File: config.mk
export PLATFORM = asap7
export DESIGN_NAME = stopwatch_ctrl
export DESIGN_NICKNAME = d
export VERILOG_FILES = /design/src/rtl/stopwatch_ctrl.sv
export SDC_FILE = /design/constraint.sdc
export NUM_CORES = 1
export LEC_CHECK = 0
export ABC_CLOCK_PERIOD_IN_PS = 310
export BUFFER_PORTS_ARGS = -buffer_cell BUFx2_ASAP7_75t_R
export CAP_MARGIN = 20
export CORE_UTILIZATION = 35
export CORNER = BC
export CTS_BUF_LIST = BUFx2_ASAP7_75t_R
export CTS_CLUSTER_DIAMETER = 30
export DETAILED_ROUTE_END_ITERATION = 12
export PLACE_DENSITY_LB_ADDON = 0.2
export SKIP_CTS_REPAIR_TIMING = 1
export SYNTH_ARGS = -nofsm -noshare
export SYNTH_HDL_FRONTEND = slang
export SYNTH_SLANG_ARGS = --single-unit
export TNS_END_PERCENT = 5
File: constraint.sdc
# times in ps, capacitances in fF
create_clock -name clk -period 310 [get_ports clk]
set_clock_uncertainty 5 [all_clocks]
set_input_delay 15.5 -clock clk [delete_from_list [all_inputs] [get_ports clk]]
set_output_delay 15.5 -clock clk [all_outputs]
set_load 0.5 [all_outputs]
File: src/rtl/stopwatch_ctrl.sv
// ---------------------------------------------------------------------------
// stopwatch_ctrl
// Push-button stopwatch core. Debounced run/clear buttons drive a
// STOP/RUN/CLEAR state machine. A prescaler derives a TICK_HZ clock-enable
// from clk, and a 0..9999 wrapping counter advances on each tick.
//
// Optional feature: define STOPWATCH_LAP_EN to add a lap button. A lap press
// in RUN freezes the displayed value while the count keeps running. A second
// lap press in RUN releases the freeze.
//
// Ports:
//   clk        in   system clock, all logic on posedge
//   rst        in   synchronous active-high reset
//   btn_run    in   raw run/stop push-button (high = pressed)
//   btn_clear  in   raw clear push-button (high = pressed)
//   btn_lap    in   raw lap push-button (STOPWATCH_LAP_EN only)
//   cnt        out  elapsed count, 0..9999
//   disp_cnt   out  value for the display controller
//   running    out  high while in RUN
//   tick       out  one-cycle enable pulse at TICK_HZ while running
// ---------------------------------------------------------------------------
module stopwatch_ctrl #(
  parameter int unsigned CLK_HZ          = 100_000_000,
  parameter int unsigned TICK_HZ         = 10,
  parameter int unsigned DEBOUNCE_CYCLES = 1_000_000
) (
  input  logic        clk,
  input  logic        rst,
  input  logic        btn_run,
  input  logic        btn_clear,
`ifdef STOPWATCH_LAP_EN
  input  logic        btn_lap,
`endif
  output logic [13:0] cnt,
  output logic [13:0] disp_cnt,
  output logic        running,
  output logic        tick
);

  localparam int unsigned DIV     = CLK_HZ / TICK_HZ;
  localparam int unsigned PS_W    = (DIV > 1) ? $clog2(DIV) : 1;
  localparam int unsigned DB_W    = $clog2(DEBOUNCE_CYCLES + 1);
  localparam int unsigned CNT_W   = 14;
  localparam int unsigned CNT_MAX = 9999;
  localparam int unsigned B_RUN   = 0;
  localparam int unsigned B_CLEAR = 1;
`ifdef STOPWATCH_LAP_EN
  localparam int unsigned B_LAP   = 2;
  localparam int unsigned NB      = 3;
`else
  localparam int unsigned NB      = 2;
`endif

  typedef enum logic [1:0] {
    S_STOP  = 2'd0,
    S_RUN   = 2'd1,
    S_CLEAR = 2'd2
  } state_t;

  logic [NB-1:0]   btn_raw;
  logic [NB-1:0]   sync1;
  logic [NB-1:0]   sync2;
  logic [NB-1:0]   db_lvl;
  logic [NB-1:0]   db_prev;
  logic [NB-1:0]   press;
  logic [DB_W-1:0] db_cnt [NB];

  state_t          state;
  state_t          state_nxt;
  logic [PS_W-1:0] presc;
  logic [PS_W-1:0] presc_nxt;
  logic [CNT_W-1:0] cnt_nxt;
  logic [CNT_W-1:0] disp_nxt;
  logic             tick_nxt;
  logic             running_nxt;

`ifdef STOPWATCH_LAP_EN
  logic             lap_hold;
  logic             lap_hold_nxt;
  logic [CNT_W-1:0] lap_val;
  logic [CNT_W-1:0] lap_val_nxt;

  assign btn_raw = {btn_lap, btn_clear, btn_run};
`else
  assign btn_raw = {btn_clear, btn_run};
`endif

  // Synchronize, debounce and edge-detect every button. The press pulse is
  // registered, so a level held from cycle 0 yields its pulse in cycle
  // DEBOUNCE_CYCLES+3.
  always_ff @(posedge clk) begin
    if (rst) begin
      sync1   <= '0;
      sync2   <= '0;
      db_lvl  <= '0;
      db_prev <= '0;
      press   <= '0;
      for (int i = 0; i < int'(NB); i++) begin
        db_cnt[i] <= '0;
      end
    end else begin
      sync1   <= btn_raw;
      sync2   <= sync1;
      db_prev <= db_lvl;
      press   <= db_lvl & ~db_prev;
      for (int i = 0; i < int'(NB); i++) begin
        if (sync2[i] != db_lvl[i]) begin
          if (db_cnt[i] == DB_W'(DEBOUNCE_CYCLES - 1)) begin
            db_lvl[i] <= sync2[i];
            db_cnt[i] <= '0;
          end else begin
            db_cnt[i] <= db_cnt[i] + DB_W'(1);
          end
        end else begin
          // any agreeing cycle restarts the stability window
          db_cnt[i] <= '0;
        end
      end
    end
  end

  // State, prescaler, counter and output registers.
  always_ff @(posedge clk) begin
    if (rst) begin
      state    <= S_STOP;
      presc    <= '0;
      cnt      <= '0;
      disp_cnt <= '0;
      tick     <= 1'b0;
      running  <= 1'b0;
`ifdef STOPWATCH_LAP_EN
      lap_hold <= 1'b0;
      lap_val  <= '0;
`endif
    end else begin
      state    <= state_nxt;
      presc    <= presc_nxt;
      cnt      <= cnt_nxt;
      disp_cnt <= disp_nxt;
      tick     <= tick_nxt;
      running  <= running_nxt;
`ifdef STOPWATCH_LAP_EN
      lap_hold <= lap_hold_nxt;
      lap_val  <= lap_val_nxt;
`endif
    end
  end

  // Next-state and next-output logic.
  always_comb begin
    state_nxt = state;
    presc_nxt = presc;
    cnt_nxt   = cnt;
`ifdef STOPWATCH_LAP_EN
    lap_hold_nxt = lap_hold;
    lap_val_nxt  = lap_val;
`endif

    unique case (state)
      S_STOP: begin
        // clear wins over a coincident run press
        if (press[B_CLEAR]) begin
          state_nxt = S_CLEAR;
        end else if (press[B_RUN]) begin
          state_nxt = S_RUN;
        end
      end
      S_RUN: begin
        if (press[B_CLEAR]) begin
          state_nxt = S_CLEAR;
        end else if (press[B_RUN]) begin
          state_nxt = S_STOP;
        end
      end
      S_CLEAR: begin
        state_nxt = S_STOP;
      end
      default: begin
        state_nxt = S_STOP;
      end
    endcase

    // Prescaler only moves in RUN; its value is kept across STOP so a
    // resume finishes the interrupted period.
    if (state == S_CLEAR) begin
      presc_nxt = '0;
      cnt_nxt   = '0;
    end else if (state == S_RUN) begin
      presc_nxt = (presc == PS_W'(DIV - 1)) ? '0 : presc + PS_W'(1);
    end

    // tick is only ever high in a RUN cycle, so it never collides with CLEAR
    if (tick) begin
      cnt_nxt = (cnt == CNT_W'(CNT_MAX)) ? '0 : cnt + CNT_W'(1);
    end

`ifdef STOPWATCH_LAP_EN
    if (state == S_CLEAR) begin
      lap_hold_nxt = 1'b0;
    end else if ((state == S_RUN) && press[B_LAP]) begin
      lap_hold_nxt = ~lap_hold;
      lap_val_nxt  = cnt;
    end
    disp_nxt = lap_hold_nxt ? lap_val_nxt : cnt_nxt;
`else
    disp_nxt = cnt_nxt;
`endif

    running_nxt = (state_nxt == S_RUN);
    tick_nxt    = (state_nxt == S_RUN) && (presc_nxt == PS_W'(DIV - 1));
  end

endmodule
==> results.md, run 1 <==
* Status: completed
* Reg2reg end: tick
* Crit end category: flip-flop
* Complex-gate fraction of the synthesized area at 10.3%
* CP Class: reg -> reg
* Post-synth net total at 484
* Yosys warns at 1
* Ant diodes at 0
* Final wirelength at 1080 um
* H-tree Lvls at 3
* Overall Power at 685 uW
* Final WS setup at 22.3 ps
* RSZ-0062 raised after global routing: false
* Wire length on M2 at 461 um
* Crit start category: flip-flop
* Critical R2R Launch: presc[1]
* # nets final at 521
* Reg2Reg Setup Slack at 22 ps
* Detail-routed via count per cell at 6.60
* Largest family of logic cells by synthesized area: simple AND/OR/NAND/NOR gates
* Slowest stage delay, CP at 53 ps
* Leakage Power at 43.4 nW
* Period utilisation layout at 92.8%
* Initial Utilization at 35.7%
* DR WL M4 at 54 um
* Worst-path fanout max at 16
* M4 GRT Util at 1.94%
* Post-DP HPWL at 766 um
* Syn-to-layout area delta at 9.98%
* Die Y at 15.4 um
* Hold path cells at 6
* Worst R2R Path Depth at 7
* Die X at 15.4 um
* Avg WL per Cell at 1.74 um
* Yosys top cell area share at 42.0%
* CTS Buf Count at 9
* CP max-delay cell: OR4x2
* Flops & latches, synth at 91
* Area share of fa/ha/maj cells after synthesis at 0%
* Beginning of the critical path: presc[1]
* # rows at 49
* Peak VDD IR at 2.65 mV
* Sink Count at 91
* Critical Path End: tick
* M3 wire length at 532 um
* Endpoints failing setup at 0
* Syn Area/Cell at 0.132 sq um
* Setup TNS at 0 ps
* I/O pin cnt at 34
* Commonest cells post-synth: DFFHQNx1 (91), AND3x1 (47), NAND2x1 (45), OR3x1 (36), INVx1 (35)
* Post-layout min period at 288 ps
* Post-synth cell types at 30
* Initial DRC count at 139
* Number of global-route vias before repair at 3976
* Pin count of the biggest net entering global routing at 21
* Most common cell in the synthesized netlist: DFFHQNx1
* Final Hold Viols at 0
* DRC errors left at 0
* CTS tree: done
* Global Route Usage Sum at 5.72%
* Worst-skew pair later-pin latency at 52 ps
* Gate Count Post-Synth at 480
* Leading area contributor after synthesis: DFFHQNx1
* Crit-path cells: OR3x1 -> OR4x2 -> OR4x1 -> XOR2x2 -> AND5x1 -> AND4x1 -> AND5x2
* Total gr overflow at 0
* Slew of the pin with the lowest slew margin at 97.3 ps
* Dpl ws at 26.6 ps
* Layout cell share with drive strength beyond 1 at 31.8%
* Post-synthesis simple-gate area fraction at 35.3%
* Async SR Flop Fraction at 0%
* Post-route ant nets at 0
* Ys flop type: DFFHQNx1
* Count of pins over their slew limit at 0
* Worst endpoint data arrival time at 325 ps
* CTS Buffer Depth at 2
* First-pass DRT Iterations at 2
* Clk slew on worst S/H paths at 35 ps
* M2 Use GR at 12.9%
* Ranking of synthesized cells by area: DFFHQNx1 (42%), AND3x1 (6.5%), NAND2x1 (6.2%)
* CTS Root Cell: BUFx2
* Via count at 4090
* Worst Path Required at 347 ps
* HP Class: in -> reg
* Register area share after synthesis at 42.0%
* Power Dens Cells at 9860 mW/mm^2
* Max-cap violations at 0
* Core area at 177 sq um
* Syn Std Cell Area at 63.2 sq um
* Die area at 238 sq um
* Placer Congestion at 0.546
* M3 GRT Util at 11.1%
* Port Buffers at 33
* Global-route wire length before repair at 1810 um
* Top Usage Layer GRT: M2
* Max Clk Rate at 3480 MHz
* Slew HR at 69.6%
* XOR/XNOR share of the synthesized area at 6.09%
==> layer usage <==
layer,part of all wire [%],up-vias
M1,-,1724
M3,49,112
M6,0,0
M2,43,2223
M7,0,-
M4,5.0,31
M5,2.9,0
==> state kept, by name, indices dropped and copies added, names as in the netlist <==
register and cells:
db_cnt 40, presc 24, disp_cnt 14, db_lvl 2, db_prev 2, press 2, sync1 2, sync2 2
running 1, state 1, tick 1
==> worst max-delay path, delay by kind of cell (launching register included) <==
| family | cells | cell delay, ps |
|---|---|---|
| AND/OR/NAND/NOR | 6 | 200 |
| flip-flops | 1 | 43 |
| XOR/XNOR | 1 | 27 |
==> power by group <==
group,internal [mW],switching (mW)
Combinational,0.00664,0.00858
Sequential,0.441,0.00102
Clock,0.0576,0.171
Total,0.505,0.180
==> through the flow <==
stage	cell area, sq um	hold WS [ps]	util (%)	std cells
final	69.5	4.21	39.3	620
after global routing	69.5	2.93	39.3	620
after CTS	68.8	-35.5	38.8	610
after detailed placement	67.3	24.4	38.0	594
after global placement	67.3	24.7	38.0	594
after floorplan	63.2	12.7	-	480
==> how the worst min path moves through the flow <==
stage                          end  startpoint  slack (ps)
after global placement    sync1[1]   btn_clear          25
after CTS                 sync1[1]   btn_clear         -36
final                     presc[4]         rst           4
after detailed placement  sync1[0]     btn_run          24
after floorplan           sync1[0]     btn_run          13
after global routing      presc[4]         rst           3
==> logic make-up after synthesis <==
logic type             Yosys count
AO/OA/AOI/OAI                   58
flip-flops                      91
XOR/XNOR                        24
buffers and inverters           67
AND/OR/NAND/NOR                240
==> cells in the final DEF (no fill, tap or decap), drive strengths merged, types with 12 or more instances in the layout <==
cell,synthesis,layout
OR3,36,36
OR5,15,15
OR2,22,22
DFFHQN,91,91
OA21,12,12
OAI21,16,16
INV,36,42
XOR2,20,20
NOR2,12,12
AND2,27,27
OR4,20,20
NAND2,45,45
AND3,47,47
BUF,31,66
==> final cells by class <==
| class | count | area (sq um) |
|---|---|---|
| fill | 894 | 108 |
| timing repair buffer | 57 | 4.36 |
| clock buffer | 9 | 0.656 |
| sequential | 91 | 26.5 |
| multi-input combinational | 322 | 32.7 |
| tap | 98 | 2.86 |
| clock inverter | 7 | 0.860 |
| inverter | 36 | 1.59 |
Note: power is estimated with default switching activity, not from simulation.
==> run 2: changes to the inputs <==
--- a/config.mk
+++ b/config.mk
@@ -13,7 +13,7 @@
 export CTS_BUF_LIST = BUFx2_ASAP7_75t_R
 export CTS_CLUSTER_DIAMETER = 30
 export DETAILED_ROUTE_END_ITERATION = 12
-export PLACE_DENSITY_LB_ADDON = 0.2
+export HOLD_SLACK_MARGIN = 3.0
 export SKIP_CTS_REPAIR_TIMING = 1
 export SYNTH_ARGS = -nofsm -noshare
 export SYNTH_HDL_FRONTEND = slang
==> results.md, run 2 (synthesized netlist as in run 1, its figures left out) <==
* Status: completed
* Setup TNS at 0 ps
* Die X at 15.4 um
* Most frequent cells in the layout: DFFHQNx1 (91), BUFx2 (54), AND3x1 (47)
* I/O pin cnt at 34
* Slew of the pin with the lowest slew margin at 98.2 ps
* Final wirelength at 1070 um
* Post-route ant nets at 0
* DRC errors left at 0
* CTS Buf Count at 9
* Post-layout min period at 287 ps
* Ant diodes at 0
* Slew HR at 69.3%
* Total gr overflow at 0
* Most common cell after layout, fill and taps aside: DFFHQNx1
* Pin count of the biggest net entering global routing at 21
* Initial DRC count at 179
* Dpl ws at 23.3 ps
* Placer Congestion at 0.535
* Final Hold Viols at 0
* Avg WL per Cell at 1.72 um
* Worst Path Required at 347 ps
* H-tree Lvls at 3
* Endpoints failing setup at 0
* Clk slew on worst S/H paths at 30 ps
* CP max-delay cell: DFFHQNx1
* Via count at 4268
* Final WS setup at 22.9 ps
* Post-DP HPWL at 761 um
* CTS Root Cell: BUFx2
* Syn-to-layout area delta at 9.29%
* Peak VDD IR at 2.00 mV
* Crit end category: flip-flop
* Core area at 177 sq um
* Die area at 238 sq um
* CTS tree: done
* # rows at 49
* Number of global-route vias before repair at 3980
* First-pass DRT Iterations at 3
* Sink Count at 91
* CP Class: reg -> reg
* Overall Power at 667 uW
* Global-route wire length before repair at 1770 um
* Worst-skew pair later-pin latency at 51 ps
* Largest Register: db_cnt
* Port Buffers at 33
* CTS Buffer Depth at 2
* Layout cell share with drive strength beyond 1 at 31.7%
* Crit-path cells: OR3x1 -> OR4x2 -> BUFx3 -> OR4x1 -> OA21x2 -> OA211x2 -> AOI211x1 -> AND5x2
* Worst endpoint data arrival time at 324 ps
* Initial Utilization at 35.7%
* Post-route cell area at 69.1 sq um
* Leakage Power at 43.1 nW
* Die Y at 15.4 um
* Max-cap violations at 0
* Flip-flop count of the largest register after layout at 40
* HP Class: in -> reg
* Period utilisation layout at 92.6%
* Detail-routed via count per cell at 6.89
* Max Clk Rate at 3480 MHz
* # nets final at 520
* Placed cell area at 67.2 sq um
* Count of pins over their slew limit at 0
* Largest registers: db_cnt x40, presc x24, disp_cnt x14
* RSZ-0062 raised after global routing: false
* Crit start category: flip-flop
* Power Dens Cells at 9650 mW/mm^2
* Global Route Usage Sum at 5.56%
* Slowest stage delay, CP at 52 ps
* Worst-path fanout max at 9
## run 2: per-stage QoR
step                std cells  hold slack [ps]  util, %
CTS                       609            -33.5     38.6
finish                    619             6.67     39.0
detailed placement        593             25.5     37.9
global route              619             3.13     39.0
floorplan                 480             12.7        -
global placement          593             25.8     37.9
## run 2: layout make-up
cell class,count,area [sq um]
fillers,830,108
multi-input cells,322,32.7
flip-flops and latches,91,26.5
repair buffers,56,4.27
well taps,98,2.86
inverters,36,1.59
clock buffers,11,0.802
clock inverters,5,0.365
## run 2: worst paths after layout
| check | startpoint | end | slack [ps] | cells past startpoint |
|---|---|---|---|---|
| max | presc[1] | tick | 23 | 8 |
| min | rst | presc[4] | 7 | 6 |
| max reg2reg | presc[1] | tick | 23 | 8 |
| min reg2reg | sync1[1] | sync2[1] | 30 | 1 |
## run 2: metal layers
| metal | wire, um | GRT usage, % | vias to the layer above |
|---|---|---|---|
| M5 | 32 | 2.30 | 0 |
| M3 | 515 | 10.6 | 168 |
| M6 | 0 | 0 | 0 |
| M7 | 0 | 0 | - |
| M2 | 462 | 12.6 | 2342 |
| M4 | 57 | 1.63 | 36 |
| M1 | - | - | 1722 |
## run 2: power breakdown
group / switching (mW) / internal (mW) / leakage [nW] / total (mW)
logic: 0.00870 / 0.00664 / 27.4 / 0.0154
clock network: 0.154 / 0.0560 / 0.723 / 0.210
registers: 0.00102 / 0.441 / 15.0 / 0.442
total: 0.163 / 0.503 / 43.1 / 0.667
## run 2: worst max-delay path, delay by kind of cell, from the launching register on
family,cells,cell delay (ps)
compound gates,3,67
simple gates,4,130
flops,1,52
buf+inv,1,24
==> run 3: changes to the inputs <==
--- a/config.mk
+++ b/config.mk
@@ -8,6 +8,7 @@
 export ABC_CLOCK_PERIOD_IN_PS = 310
 export BUFFER_PORTS_ARGS = -buffer_cell BUFx2_ASAP7_75t_R
 export CAP_MARGIN = 20
+export CORE_MARGIN = 1.2
 export CORE_UTILIZATION = 35
 export CORNER = BC
 export CTS_BUF_LIST = BUFx2_ASAP7_75t_R
==> results.md, run 3 (synthesized netlist as in run 1, its figures left out) <==
* Status: completed
* Syn-to-layout area delta at 9.50%
* Largest registers: db_cnt x40, presc x24, disp_cnt x14
* I/O pin cnt at 34
* Post-DP HPWL at 757 um
* DR WL M4 at 63 um
* Leakage Power at 43.2 nW
* Slew HR at 69.3%
* Initial Utilization at 35.7%
* Power Dens Cells at 9860 mW/mm^2
* CTS Root Cell: BUFx2
* Core area at 177 sq um
* Non-Filler Instances at 619
* Overall Power at 683 uW
* DRC errors left at 0
* Reg2Reg Setup Slack at 22 ps
* Flip-flop count of the largest register after layout at 40
* Worst-path fanout max at 9
* Ant diodes at 0
* Reg2reg end: tick
* Final wirelength at 1040 um
* Total gr overflow at 0
* CTS tree: done
* Most common cell after layout, fill and taps aside: DFFHQNx1
* CTS Buf Count at 9
* Multi-input gate area at 32.7 sq um
* Worst R2R Path Depth at 8
* Global Route Usage Sum at 5.28%
* First-pass DRT Iterations at 4
* Via count at 4101
* Sink Count at 91
* Post-layout min period at 288 ps
* # nets final at 520
* H-tree Lvls at 3
* RSZ-0062 raised after global routing: false
* Clk slew on worst S/H paths at 37 ps
* Placer Congestion at 0.539
* Pin count of the biggest net entering global routing at 21
* CP Class: reg -> reg
* Die area at 251 sq um
* Fillers at 842
* FF/Latch Area at 26.5 sq um
* Uppermost layer routed: M5
* Setup TNS at 0 ps
* Largest Register: db_cnt
* Detail-routed via count per cell at 6.63
* Post-route ant nets at 0
* Die Y at 15.8 um
* Worst endpoint data arrival time at 329 ps
* Beginning of the critical path: presc[1]
* Slew of the pin with the lowest slew margin at 98.2 ps
* Die X at 15.8 um
* Max Clk Rate at 3470 MHz
* Worst-skew pair later-pin latency at 52 ps
* Worst Path Required at 351 ps
* Crit end category: flip-flop
* Critical R2R Launch: presc[1]
* CTS Buffer Depth at 2
* Port Buffers at 33
* Global-route wire length before repair at 1730 um
* Peak VDD IR at 2.86 mV
* Avg WL per Cell at 1.68 um
* Most frequent cells in the layout: DFFHQNx1 (91), BUFx2 (52), AND3x1 (47)
* Placed cell count at 593
* Count of pins over their slew limit at 0
* Final Hold Viols at 0
* Wire length on M2 at 449 um
* M3 wire length at 499 um
* Max-cap violations at 0
* Critical Path End: tick
* HP Class: in -> reg
* Initial DRC count at 65
* Crit start category: flip-flop
* Period utilisation layout at 93.0%
* Layout cell share with drive strength beyond 1 at 31.7%
* Endpoints failing setup at 0
* Number of global-route vias before repair at 3934
* WHS at 12.0 ps
* # rows at 49
run 3: cell types whose count changed in the layout (fill, tap and decap cells not counted):
cell / change
INVx2: -2
INVx6: +1
INVx5: +1
BUFx2: -2
INVx4: +2
run 3: layout make-up:
cell class,instances,area share (%)
multi-input combinational,322,47.2
sequential,91,38.3
timing repair buffer,56,6.17
tap,98,4.13
inverter,36,2.30
clock buffer,9,0.948
clock inverter,7,0.927
run 3: how the worst min path moves through the flow:
stage / start / to / cells past startpoint
2_1_floorplan: btn_run / sync1[0] / 1
3_3_place_gp: btn_clear / sync1[1] / 2
3_5_place_dp: btn_clear / sync1[1] / 2
4_1_cts: btn_clear / sync1[1] / 2
5_1_grt: rst / presc[16] / 4
6_report: rst / presc[16] / 4
run 3: worst max-delay path, stage by stage (launching register included):
cell and delay, ps:
DFFHQNx1 53, OR3x1 30, OR4x2 42, BUFx3 24, OR4x1 31, OA21x2 24, OA211x2 31, AOI211x1 12
AND5x2 27
run 3: metrics by stage:
step                setup WS (ps)  util [%]  cell area [sq um]
CTS                          22.8      38.7               68.5
finish                       21.8      39.1               69.2
detailed placement           22.4      37.9               67.2
floorplan                    33.3         -               63.2
global route                 14.7      39.1               69.2
global placement             25.8      37.9               67.2
run 3: routing by layer:
| layer | global-route usage (%) | vias to the layer above |
|---|---|---|
| M7 | 0 | - |
| M5 | 1.70 | 0 |
| M1 | - | 1722 |
| M3 | 10.3 | 125 |
| M4 | 1.93 | 30 |
| M6 | 0 | 0 |
| M2 | 11.9 | 2224 |
run 3: power by group:
part	internal (mW)	switching, mW
registers	0.441	0.00103
clock network	0.0572	0.168
logic	0.00665	0.00867
